==> config.mk <==
export PLATFORM = asap7
export DESIGN_NAME = i2c_init_sequencer
export DESIGN_NICKNAME = d
export VERILOG_FILES = /design/src/rtl/i2c_init_sequencer.sv
export SDC_FILE = /design/constraint.sdc
export NUM_CORES = 1
export LEC_CHECK = 0
export ABC_AREA = 1
export BUFFER_PORTS_ARGS = -buffer_cell BUFx2_ASAP7_75t_R
export CAP_MARGIN = 30
export CORE_MARGIN = 2
export CORE_UTILIZATION = 45
export CORNER = TC
export CTS_BUF_LIST = BUFx4_ASAP7_75t_R BUFx8_ASAP7_75t_R
export DETAILED_ROUTE_END_ITERATION = 10
export PLACE_DENSITY = 0.65
export SYNTH_ARGS = -nofsm -noshare
export SYNTH_HDL_FRONTEND = slang
export SYNTH_SLANG_ARGS = --single-unit
==> constraint.sdc <==
# times in ps, capacitances in fF
create_clock -name clk -period 485 [get_ports clk]
set_clock_uncertainty 20 [all_clocks]
set_input_delay 24.25 -clock clk [delete_from_list [all_inputs] [get_ports clk]]
set_output_delay 24.25 -clock clk [all_outputs]
set_load 2 [all_outputs]
==> src/rtl/i2c_init_sequencer.sv <==
// i2c_init_sequencer: walks a register-write table through an external I2C
// write engine at power-up. Each entry is loaded, started, watched by a
// per-attempt watchdog and retried with an engine reset on failure. A fixed
// idle gap follows every successful write and every recovery. The sequence
// ends in DONE when all entries succeed, or in FAIL with the offending entry
// index when one entry runs out of retries.
//
// Handshake with the write engine: wr_start is a one-cycle request. The
// engine answers with a one-cycle wr_done or wr_failure pulse. Responses are
// only honoured while waiting on an attempt. wr_failure beats a simultaneous
// wr_done.
module i2c_init_sequencer #(
    parameter int NUM_WRITES      = 8,
    parameter int MAX_RETRIES     = 3,
    parameter int GAP_CYCLES      = 1000,
    parameter int WATCHDOG_CYCLES = 500000
) (
    input  logic       clk,
    input  logic       reset,
    input  logic       go,
    output logic [3:0] tbl_index,
    input  logic [6:0] tbl_dev_address,
    input  logic [7:0] tbl_reg_address,
    input  logic [7:0] tbl_data,
    output logic [6:0] wr_dev_address,
    output logic [7:0] wr_reg_address,
    output logic [7:0] wr_data,
    output logic       wr_start,
    output logic       wr_reset,
    input  logic       wr_done,
    input  logic       wr_failure,
    output logic       busy,
    output logic       init_done,
    output logic       init_failed,
    output logic [3:0] fail_index,
    output logic [3:0] state_out
);

    typedef enum logic [3:0] {
        ST_IDLE    = 4'd0,
        ST_LOAD    = 4'd1,
        ST_START   = 4'd2,
        ST_WAIT    = 4'd3,
        ST_RECOVER = 4'd4,
        ST_GAP     = 4'd5,
        ST_DONE    = 4'd6,
        ST_FAIL    = 4'd7
    } state_t;

    localparam logic [19:0] WD_LAST   = 20'(WATCHDOG_CYCLES - 1);
    localparam logic [19:0] GAP_LAST  = 20'(GAP_CYCLES - 1);
    localparam logic [3:0]  IDX_LAST  = 4'(NUM_WRITES - 1);
    localparam logic [2:0]  RETRY_MAX = 3'(MAX_RETRIES);

    state_t      state_q, state_d;
    logic [3:0]  idx_q, idx_d;
    logic [2:0]  retry_q, retry_d;
    logic        pending_q, pending_d;
    logic [19:0] wd_q, wd_d;
    logic [19:0] gap_q, gap_d;
    logic [6:0]  wr_dev_q, wr_dev_d;
    logic [7:0]  wr_reg_q, wr_reg_d;
    logic [7:0]  wr_data_q, wr_data_d;
    logic        wr_start_q, wr_start_d;
    logic        wr_reset_q, wr_reset_d;
    logic        busy_q, busy_d;
    logic        init_done_q, init_done_d;
    logic        init_failed_q, init_failed_d;
    logic [3:0]  fail_index_q, fail_index_d;

    // Next-state and datapath: sequencing, retry bookkeeping and counters.
    // Status outputs are derived from the next state so they register in
    // step with the state they describe.
    always_comb begin
        state_d      = state_q;
        idx_d        = idx_q;
        retry_d      = retry_q;
        pending_d    = pending_q;
        wd_d         = wd_q;
        gap_d        = gap_q;
        wr_dev_d     = wr_dev_q;
        wr_reg_d     = wr_reg_q;
        wr_data_d    = wr_data_q;
        fail_index_d = fail_index_q;

        case (state_q)
            ST_IDLE, ST_DONE, ST_FAIL: begin
                if (go) begin
                    state_d      = ST_LOAD;
                    idx_d        = 4'd0;
                    retry_d      = 3'd0;
                    pending_d    = 1'b0;
                    fail_index_d = 4'd0;
                end
            end
            ST_LOAD: begin
                wr_dev_d  = tbl_dev_address;
                wr_reg_d  = tbl_reg_address;
                wr_data_d = tbl_data;
                state_d   = ST_START;
            end
            ST_START: begin
                wd_d    = 20'd0;
                state_d = ST_WAIT;
            end
            ST_WAIT: begin
                if (wr_failure || (wd_q == WD_LAST)) begin
                    if (retry_q < RETRY_MAX) begin
                        retry_d = retry_q + 3'd1;
                        state_d = ST_RECOVER;
                    end else begin
                        fail_index_d = idx_q;
                        state_d      = ST_FAIL;
                    end
                end else if (wr_done) begin
                    retry_d   = 3'd0;
                    pending_d = 1'b0;
                    gap_d     = 20'd0;
                    state_d   = ST_GAP;
                end else begin
                    wd_d = wd_q + 20'd1;
                end
            end
            ST_RECOVER: begin
                // idx is left alone so the gap leads back to the same entry
                pending_d = 1'b1;
                gap_d     = 20'd0;
                state_d   = ST_GAP;
            end
            ST_GAP: begin
                if (gap_q == GAP_LAST) begin
                    if (pending_q) begin
                        state_d = ST_LOAD;
                    end else if (idx_q == IDX_LAST) begin
                        state_d = ST_DONE;
                    end else begin
                        idx_d   = idx_q + 4'd1;
                        state_d = ST_LOAD;
                    end
                end else begin
                    gap_d = gap_q + 20'd1;
                end
            end
            default: begin
                state_d = ST_IDLE;
            end
        endcase

        wr_start_d    = (state_d == ST_START);
        wr_reset_d    = (state_d == ST_RECOVER);
        busy_d        = (state_d == ST_LOAD) || (state_d == ST_START) ||
                        (state_d == ST_WAIT) || (state_d == ST_RECOVER) ||
                        (state_d == ST_GAP);
        init_done_d   = (state_d == ST_DONE);
        init_failed_d = (state_d == ST_FAIL);
    end

    // State register with synchronous active-low reset; the engine is held
    // in reset for as long as the sequencer is.
    always_ff @(posedge clk) begin
        if (!reset) begin
            state_q       <= ST_IDLE;
            idx_q         <= 4'd0;
            retry_q       <= 3'd0;
            pending_q     <= 1'b0;
            wd_q          <= 20'd0;
            gap_q         <= 20'd0;
            wr_dev_q      <= 7'd0;
            wr_reg_q      <= 8'd0;
            wr_data_q     <= 8'd0;
            wr_start_q    <= 1'b0;
            wr_reset_q    <= 1'b1;
            busy_q        <= 1'b0;
            init_done_q   <= 1'b0;
            init_failed_q <= 1'b0;
            fail_index_q  <= 4'd0;
        end else begin
            state_q       <= state_d;
            idx_q         <= idx_d;
            retry_q       <= retry_d;
            pending_q     <= pending_d;
            wd_q          <= wd_d;
            gap_q         <= gap_d;
            wr_dev_q      <= wr_dev_d;
            wr_reg_q      <= wr_reg_d;
            wr_data_q     <= wr_data_d;
            wr_start_q    <= wr_start_d;
            wr_reset_q    <= wr_reset_d;
            busy_q        <= busy_d;
            init_done_q   <= init_done_d;
            init_failed_q <= init_failed_d;
            fail_index_q  <= fail_index_d;
        end
    end

    assign tbl_index      = idx_q;
    assign state_out      = state_q;
    assign wr_dev_address = wr_dev_q;
    assign wr_reg_address = wr_reg_q;
    assign wr_data        = wr_data_q;
    assign wr_start       = wr_start_q;
    assign wr_reset       = wr_reset_q;
    assign busy           = busy_q;
    assign init_done      = init_done_q;
    assign init_failed    = init_failed_q;
    assign fail_index     = fail_index_q;

endmodule

==> impl_metrics.toml, run 1 <==
[sta]
fmax_ghz = 2.37
fin_crit_sh = 0.871
hold_slack_ps = 3.72
finalHoldViolations = 0
drv_slew = 0
tns_ps = 0
grt_setup_unrepaired = "false"
finalCriticalPeriod_ps = 422
tightestPinTransition_ps = 140
slew_headroom = 0.561
setup_viol_count_final = 0
worst_slack_ps = 62.6

[synth]
syn-num-nets = 687
synthDominantCellAreaShare = 0.306
yosysUniqueCellTypes = 34
synth_most_common_cell = "INVx1"
syn-cell-area_um2 = 79.0
synth_top_area_cell = "DFFHQNx1"
async_flop_share = 0
syn_inst = 659
yosysSeqAreaShare = 0.306
synth_area_leaders = "DFFHQNx1, AOI21x1, OAI21x1, NAND3x1, NOR2x1"
yosys_warnings = 1
synth_ff_type = "DFFHQNx1"
synth_common_cells = "INVx1, DFFHQNx1, NOR2x1"
avgSynthCellArea_um2 = 0.120
ys_ff_latch = 83

[floorplanning]
die_h_um = 17.2
chipWidth_um = 17.2
num_rows = 48
fp.coreArea_um2 = 171
io_pins = 68
dieArea_um2 = 297
start_util = 0.463

[job]
cap_viol_max_count = 0

[cts]
cts_tree = "built"
htree_levels = 3
cts_buffers = 9
cts_setup_buffers = 0
cts_root_buf = "BUFx4"
cts.sinks = 83
clockBufferDepth = 2
clk_latency_ps = 68
clk_pin_slew_ps = 30

[placement]
place_ws_ps = 71.8
dpl.hpwl_mm = 1.14
gp_congestion = 0.544
port_buffers = 66

[power]
power_density_nw_per_um2 = 8810
vdd_drop_max_mv = 3.28
p_leak_uw = 0.0781

[setup_path]
endpoint_kind = "flip-flop"
crit_required_ps = 517
cp_max_fo = 18
cp_top_family = "buffers and inverters"
cp_slowest_stage_delay_ps = 81
cp-start-kind = "flip-flop"
worstPathArrival_ps = 454
crit_chain = "INVx2, AND3x1, INVx2, NOR2x1, AO21x1, INVx2, NAND2x2, BUFx3, OAI21x1, AOI21x1"
worst-path-buf-inv = 4
crit_type = "reg2reg"
timing.critical_path.mode_cell = "INVx2"
cp_slowest_cell = "DFFHQNx1"

[global_routing]
grt_pass1_wl_mm = 2.65
track_usage = 0.0659
grt-ovfl-total = 0
grt_pass1_vias = 5407
grt_max_degree = 39

[drt]
drt-pass1-iter-count = 4
drtAntennaViolNets = 0
vias = 5756
viasPerCell = 6.76
routed_wl_mm = 1.61
drt_iter0_markers = 97
wl_per_cell_um = 1.89
route.detailed.drc = 0

[finish]
areaGrowthSynthToFinish_pct = 13.0
nets = 778
nFillCells = 859
drive_above_1_share = 0.295
multi_input_area_um2 = 46.3
regArea_um2 = 24.2
diodes = 0

[run_status]
status = "finished clean"

[worst_hold_path]
hold_path_class = "in2reg"
[worst reg2reg max path: cells and delay by family, from the launching register on]
kind	cells	stage delay, ps
DFF	1	81
and+or+nand+nor	3	116
AOI/OAI and AO/OA	3	62
buffers and inverters	4	128
[per-layer routing]
layer,global-route usage,wire length (um),up-vias
M7,0,0,-
M6,0,0,0
M5,0.0176,32,0
M4,0.0149,96,38
M3,0.131,776,245
M2,0.156,707,3126
M1,-,-,2347
[where the power goes]
group,leakage (uW),total (uW),switching (uW),internal (uW)
Clock,0.00195,125,82.9,42.4
Combinational,0.0579,387,269,118
Sequential,0.0183,274,14.6,259
Total,0.0781,787,366,420
[layout make-up]
type                    count  area share
inverters                 111      0.0570
multi-input cells         428       0.519
well taps                  96      0.0314
tie cells                   1    0.000490
clock buffers               9      0.0103
flip-flops and latches     83       0.271
clock inverters             7      0.0126
repair buffers            116      0.0982
[through the flow]
stage / instances / util / total power (uW) / area (um2)
5_1_grt: 851 / 0.523 / 815 / 89.3
6_report: 851 / 0.523 / 787 / 89.3
2_1_floorplan: 659 / - / 625 / 79.0
3_3_place_gp: 798 / 0.495 / 663 / 84.5
4_1_cts: 844 / 0.520 / 789 / 88.7
3_5_place_dp: 798 / 0.495 / 665 / 84.5
[registers in the layout, indices dropped and copies added (netlist names)]
| name | cells |
|---|---|
| busy | 1 |
| tbl_index | 4 |
| pending_q | 1 |
| wr_dev_address | 7 |
| wd_q | 20 |
| retry_q | 3 |
| init_failed | 1 |
| state_out | 3 |
| fail_index | 4 |
| wr_data | 8 |
| init_done | 1 |
| wr_reset | 1 |
| wr_start | 1 |
| gap_q | 20 |
| wr_reg_address | 8 |
[placed cells by master (no fill, tap or decap), types with 2 or more instances in the layout]
| cell type | count |
|---|---|
| OR4x1 | 25 |
| NOR2x2 | 4 |
| BUFx4 | 9 |
| NAND3x1 | 35 |
| NOR3x1 | 4 |
| BUFx3 | 11 |
| DFFHQNx1 | 83 |
| AND2x2 | 26 |
| XOR2x2 | 7 |
| OAI21x1 | 55 |
| NAND2x2 | 4 |
| NOR2x1 | 63 |
| AND4x1 | 3 |
| INVx3 | 3 |
| BUFx6f | 2 |
| CKINVDCx5p33 | 2 |
| OR3x1 | 8 |
| AOI21x1 | 57 |
| OA211x2 | 23 |
| INVx2 | 9 |
| AO21x1 | 13 |
| AND3x1 | 25 |
| INVx1 | 100 |
| NAND2x1 | 51 |
| BUFx2 | 103 |
| AOI211x1 | 3 |
| AO22x1 | 4 |
| OA21x2 | 14 |
[timing repair]
action                    4_1_cts  5_1_grt
hold buffers                   30        7
hold endpoints to repair       29        7
gates resized for setup         0        0
[kinds of logic after synthesis]
group                  Yosys count  synth area share
AND/OR/NAND/NOR                252             0.327
AO/OA/AOI/OAI                  169             0.245
other                            1          0.000554
buffers and inverters          147             0.107
flip-flops                      83             0.306
XOR/XNOR                         7            0.0142
[final timing paths]
path / from / endpoint / slack [ps] / cells after the start
hold reg to reg: retry_q[1] / retry_q[1] / 34 / 1
hold / removal: tbl_dev_address[3] / wr_dev_address[3] / 4 / 4
setup / recovery: state_out[0] / gap_q[2] / 63 / 10
setup reg to reg: state_out[0] / gap_q[2] / 63 / 10
Power figures use the tool's default switching activity.
==> run 2, diff against run 1 <==
--- a/config.mk
+++ b/config.mk
@@ -9,11 +9,11 @@
 export BUFFER_PORTS_ARGS = -buffer_cell BUFx2_ASAP7_75t_R
 export CAP_MARGIN = 30
 export CORE_MARGIN = 2
-export CORE_UTILIZATION = 45
+export CORE_UTILIZATION = 53
 export CORNER = TC
 export CTS_BUF_LIST = BUFx4_ASAP7_75t_R BUFx8_ASAP7_75t_R
 export DETAILED_ROUTE_END_ITERATION = 10
-export PLACE_DENSITY = 0.65
+export PLACE_DENSITY = 0.8
 export SYNTH_ARGS = -nofsm -noshare
 export SYNTH_HDL_FRONTEND = slang
 export SYNTH_SLANG_ARGS = --single-unit
==> impl_metrics.toml, run 2 (same netlist as run 1, synthesis figures left out) <==
[run_status]
status = "finished clean"

[drt]
viasPerCell = 6.97
drtAntennaViolNets = 0
routed_wl_mm = 1.59
wl_m2_um = 628
dr_wl_m4_um = 136
drt-pass1-iter-count = 4
route.detailed.drc = 0
drt_iter0_markers = 113
m3_length_um = 788
wl_per_cell_um = 1.88
vias = 5871

[sta]
finalHoldViolations = 0
finalCriticalPeriod_ps = 420
tns_ps = 0
fmax_ghz = 2.38
hold_slack_ps = 3.60
grt_setup_unrepaired = "false"
fin_crit_sh = 0.866
drv_slew = 0
tightestPinTransition_ps = 122
slew_headroom = 0.617
setup_viol_count_final = 0

[cts]
htree_levels = 3
clockBufferDepth = 2
clk_latency_ps = 68
cts-resized-gates = 0
cts_root_buf = "BUFx4"
clk_pin_slew_ps = 31
cts_tree = "built"
cts_buffers = 9
cts.sinks = 83

[finish]
final_cell_mix = "BUFx2, INVx1, DFFHQNx1"
final_util = 0.618
regArea_um2 = 24.2
nets = 777
multi_input_area_um2 = 46.3
areaGrowthSynthToFinish_pct = 12.9
nFillCells = 689
reg_top3 = "gap_q (20), wd_q (20)"
drive_above_1_share = 0.294
diodes = 0
final_common_cell = "BUFx2"

[placement]
gp_congestion = 0.576
port_buffers = 66
dpl.hpwl_mm = 1.12

[global_routing]
track_usage = 0.0730
grt_max_degree = 39
grt-ovfl-total = 0
grt_pass1_wl_mm = 2.57
grt_pass1_vias = 5446

[floorplanning]
dieArea_um2 = 263
io_pins = 68
start_util = 0.547
num_rows = 44
fp.coreArea_um2 = 144
die_h_um = 16.2
chipWidth_um = 16.2

[setup_path]
crit_type = "reg2reg"
rr_worst_depth = 9
endpoint_kind = "flip-flop"
worstPathArrival_ps = 451
cp-start-kind = "flip-flop"
cp_max_fo = 20
crit_required_ps = 516

[job]
cap_viol_max_count = 0

[power]
p_leak_uw = 0.0787
power_density_nw_per_um2 = 8890
vdd_drop_max_mv = 3.55
power_uw = 793

[worst_hold_path]
hold_path_class = "in2reg"
hold_depth = 4
## run 2: changes by cell type in the layout (fill, tap and decap cells not counted), sizes merged
cell	delta
BUF	-1
## run 2: worst max-delay path, stage by stage (launching register included)
cell,delay (ps)
DFFHQNx1,75
INVx2,16
AND3x1,70
INVx1,56
OAI21x1,35
NOR2x2,27
OAI21x1,11
BUFx3,51
OAI21x1,20
AOI21x1,14
## run 2: power breakdown
group / switching [uW] / total [uW] / internal (uW)
registers: 13.1 / 272 / 259
clock network: 86.3 / 131 / 44.5
logic: 270 / 389 / 119
total: 370 / 793 / 423
## run 2: final cells by class
type	instances	area share
sequential	83	0.271
tap	88	0.0288
tie	1	0.000490
clock inverter	7	0.0141
timing repair buffer	115	0.0987
clock buffer	9	0.0103
multi-input combinational	428	0.519
inverter	111	0.0570
## run 2: path summary, 6_finish.rpt
kind | from | end | slack [ps]
setup reg to reg | state_out[1] | wd_q[3] | 65
setup / recovery | state_out[1] | wd_q[3] | 65
hold / removal | tbl_dev_address[3] | wr_dev_address[3] | 4
hold reg to reg | retry_q[2] | retry_q[2] | 35
## run 2: metrics by stage
| step | worst slack, ps | instances | cell area, um2 |
|---|---|---|---|
| after CTS | 68.5 | 836 | 88.8 |
| after floorplan | 134 | 659 | 79.0 |
| after global routing | 52.7 | 842 | 89.2 |
| after detailed placement | 74.8 | 790 | 84.4 |
| after global placement | 79.1 | 790 | 84.4 |
| final | 65.2 | 842 | 89.2 |
## run 2: what timing repair did
action | in CTS | in global routing
hold buffers | 30 | 6
endpoints found under the hold margin | 30 | 6
setup buffers | 0 | 0
## run 2: metal layers
metal  track usage  vias up  share of wire
M4          0.0148       35          0.086
M7               0        -              0
M5          0.0192        0          0.021
M1               -     2345              -
M3           0.149      335           0.50
M6               0        0              0
M2           0.168     3156           0.40
==> run 3, diff against run 2 <==
==> constraint.sdc (replaced) <==
# times in ps, capacitances in fF
create_clock -name clk -period 505 [get_ports clk]
set_clock_uncertainty 20 [all_clocks]
set_input_delay 25.25 -clock clk [delete_from_list [all_inputs] [get_ports clk]]
set_output_delay 25.25 -clock clk [all_outputs]
set_load 2 [all_outputs]
==> impl_metrics.toml, run 3 (same netlist as run 1, synthesis figures left out) <==
[finish]
drive_above_1_share = 0.291
diodes = 0
areaGrowthSynthToFinish_pct = 11.9
final_cell_mix = "INVx1, BUFx2, DFFHQNx1"
nets = 773
reg_top3 = "gap_q (20), wd_q (20)"
fin_area_um2 = 88.4
nFillCells = 698

[setup_path]
crit_type = "reg2reg"
path_depth = 8
timing.rr.end = "wd_q[15]"
cp_max_fo = 20
r2r_slack_ps = 56
reg2reg_from = "state_out[1]"
cp_top_family = "compound AO/OA/AOI/OAI gates"
cp_slowest_cell = "INVx1"
rr_worst_depth = 8
timing.critical_path.mode_cell = "OAI21x1"
endpoint_kind = "flip-flop"
startpoint = "state_out[1]"
worst-path-buf-inv = 2
endpoint = "wd_q[15]"
crit_required_ps = 535
cp_slowest_stage_delay_ps = 75
crit_chain = "INVx2, AND3x1, INVx1, OAI21x1, NOR2x2, OAI21x1, OAI21x1, AOI21x1"
worstPathArrival_ps = 480
cp-start-kind = "flip-flop"

[cts]
htree_levels = 3
cts.sinks = 83
cts_root_buf = "BUFx4"
cts-resized-gates = 0
clockBufferDepth = 2
clk_pin_slew_ps = 28
cts_tree = "built"
cts_buffers = 9
clk_latency_ps = 67

[power]
power_uw = 749
power_density_nw_per_um2 = 8470
p_leak_uw = 0.0778
vdd_drop_max_mv = 3.33

[drt]
drtAntennaViolNets = 0
drt_iter0_markers = 85
routed_wl_mm = 1.59
drt-pass1-iter-count = 4
viasPerCell = 6.95
route.detailed.drc = 0
vias = 5821
wl_per_cell_um = 1.89

[sta]
fmax_ghz = 2.23
drv_slew = 0
finalCriticalPeriod_ps = 449
tightestPinTransition_ps = 246
fin_crit_sh = 0.890
setup_viol_count_final = 0
finalHoldViolations = 0
slew_headroom = 0.231
grt_setup_unrepaired = "false"
tns_ps = 0

[floorplanning]
io_pins = 68
num_rows = 44
fp.coreArea_um2 = 144
dieArea_um2 = 263
die_h_um = 16.2
start_util = 0.547
chipWidth_um = 16.2

[placement]
place_area_um2 = 84.1
port_buffers = 66
gp_congestion = 0.562
dpl.hpwl_mm = 1.14

[global_routing]
grt_pass1_vias = 5400
grt_max_degree = 39
grt-ovfl-total = 0
grt_pass1_wl_mm = 2.58
track_usage = 0.0733

[worst_hold_path]
hold_path_class = "in2reg"
hold_start = "tbl_reg_address[4]"

[job]
cap_viol_max_count = 0

[run_status]
status = "finished clean"
[run 3: cell types whose count changed in the layout (fill, tap and decap cells not counted), sizes merged]
cell,change
CKINVDC,-1
INV,+1
BUF,-4
[run 3: how the worst min path moves through the flow]
stage	endpoint	slack [ps]	cells past startpoint
floorplan	pending_q	25	2
global placement	retry_q[1]	34	1
detailed placement	retry_q[2]	36	1
CTS	wr_dev_address[6]	2	4
global route	wr_dev_address[3]	0.6	4
finish	wr_reg_address[4]	6	4
[run 3: routing by layer]
layer  global-route usage  routed length, um
M3                  0.150                793
M2                  0.172                636
M5                 0.0175                 29
M7                      0                  0
M6                      0                  0
M4                 0.0131                126
[run 3: layout make-up]
cell class	instances	area [um2]	share of cell area
Tap cell	88	2.57	0.0290
Tie cell	1	0.0437	0.000495
Sequential cell	83	24.2	0.274
Clock buffer	9	0.919	0.0104
Clock inverter	7	0.904	0.0102
Timing Repair Buffer	111	8.37	0.0947
Inverter	111	5.09	0.0576
Multi-Input combinational cell	428	46.3	0.524
[run 3: timing repair]
| item | CTS | global route |
|---|---|---|
| endpoints found under the hold margin | 29 | 4 |
| hold buffers | 30 | 4 |
| setup buffers | 0 | 0 |
[run 3: through the flow]
stage	cells	setup slack [ps]	utilization	hold slack, ps
finish	838	55.6	0.613	5.62
global route	838	36.9	0.613	0.607
CTS	834	60.3	0.611	1.72
detailed placement	788	66.5	0.583	35.7
global placement	788	78.7	0.583	34.3
floorplan	659	154	-	24.9
[run 3: worst reg2reg max path: cells and delay by family, from the launching register on]
kind / cells / stage delay [ps]
flip-flops: 1 / 75
buffers and inverters: 2 / 93
AND/OR/NAND/NOR: 2 / 86
AO/OA/AOI/OAI: 4 / 161
[run 3: power breakdown]
part	internal, uW	switching, uW
sequential	249	12.5
clock	41.2	79.0
combinational	109	258
total	399	350
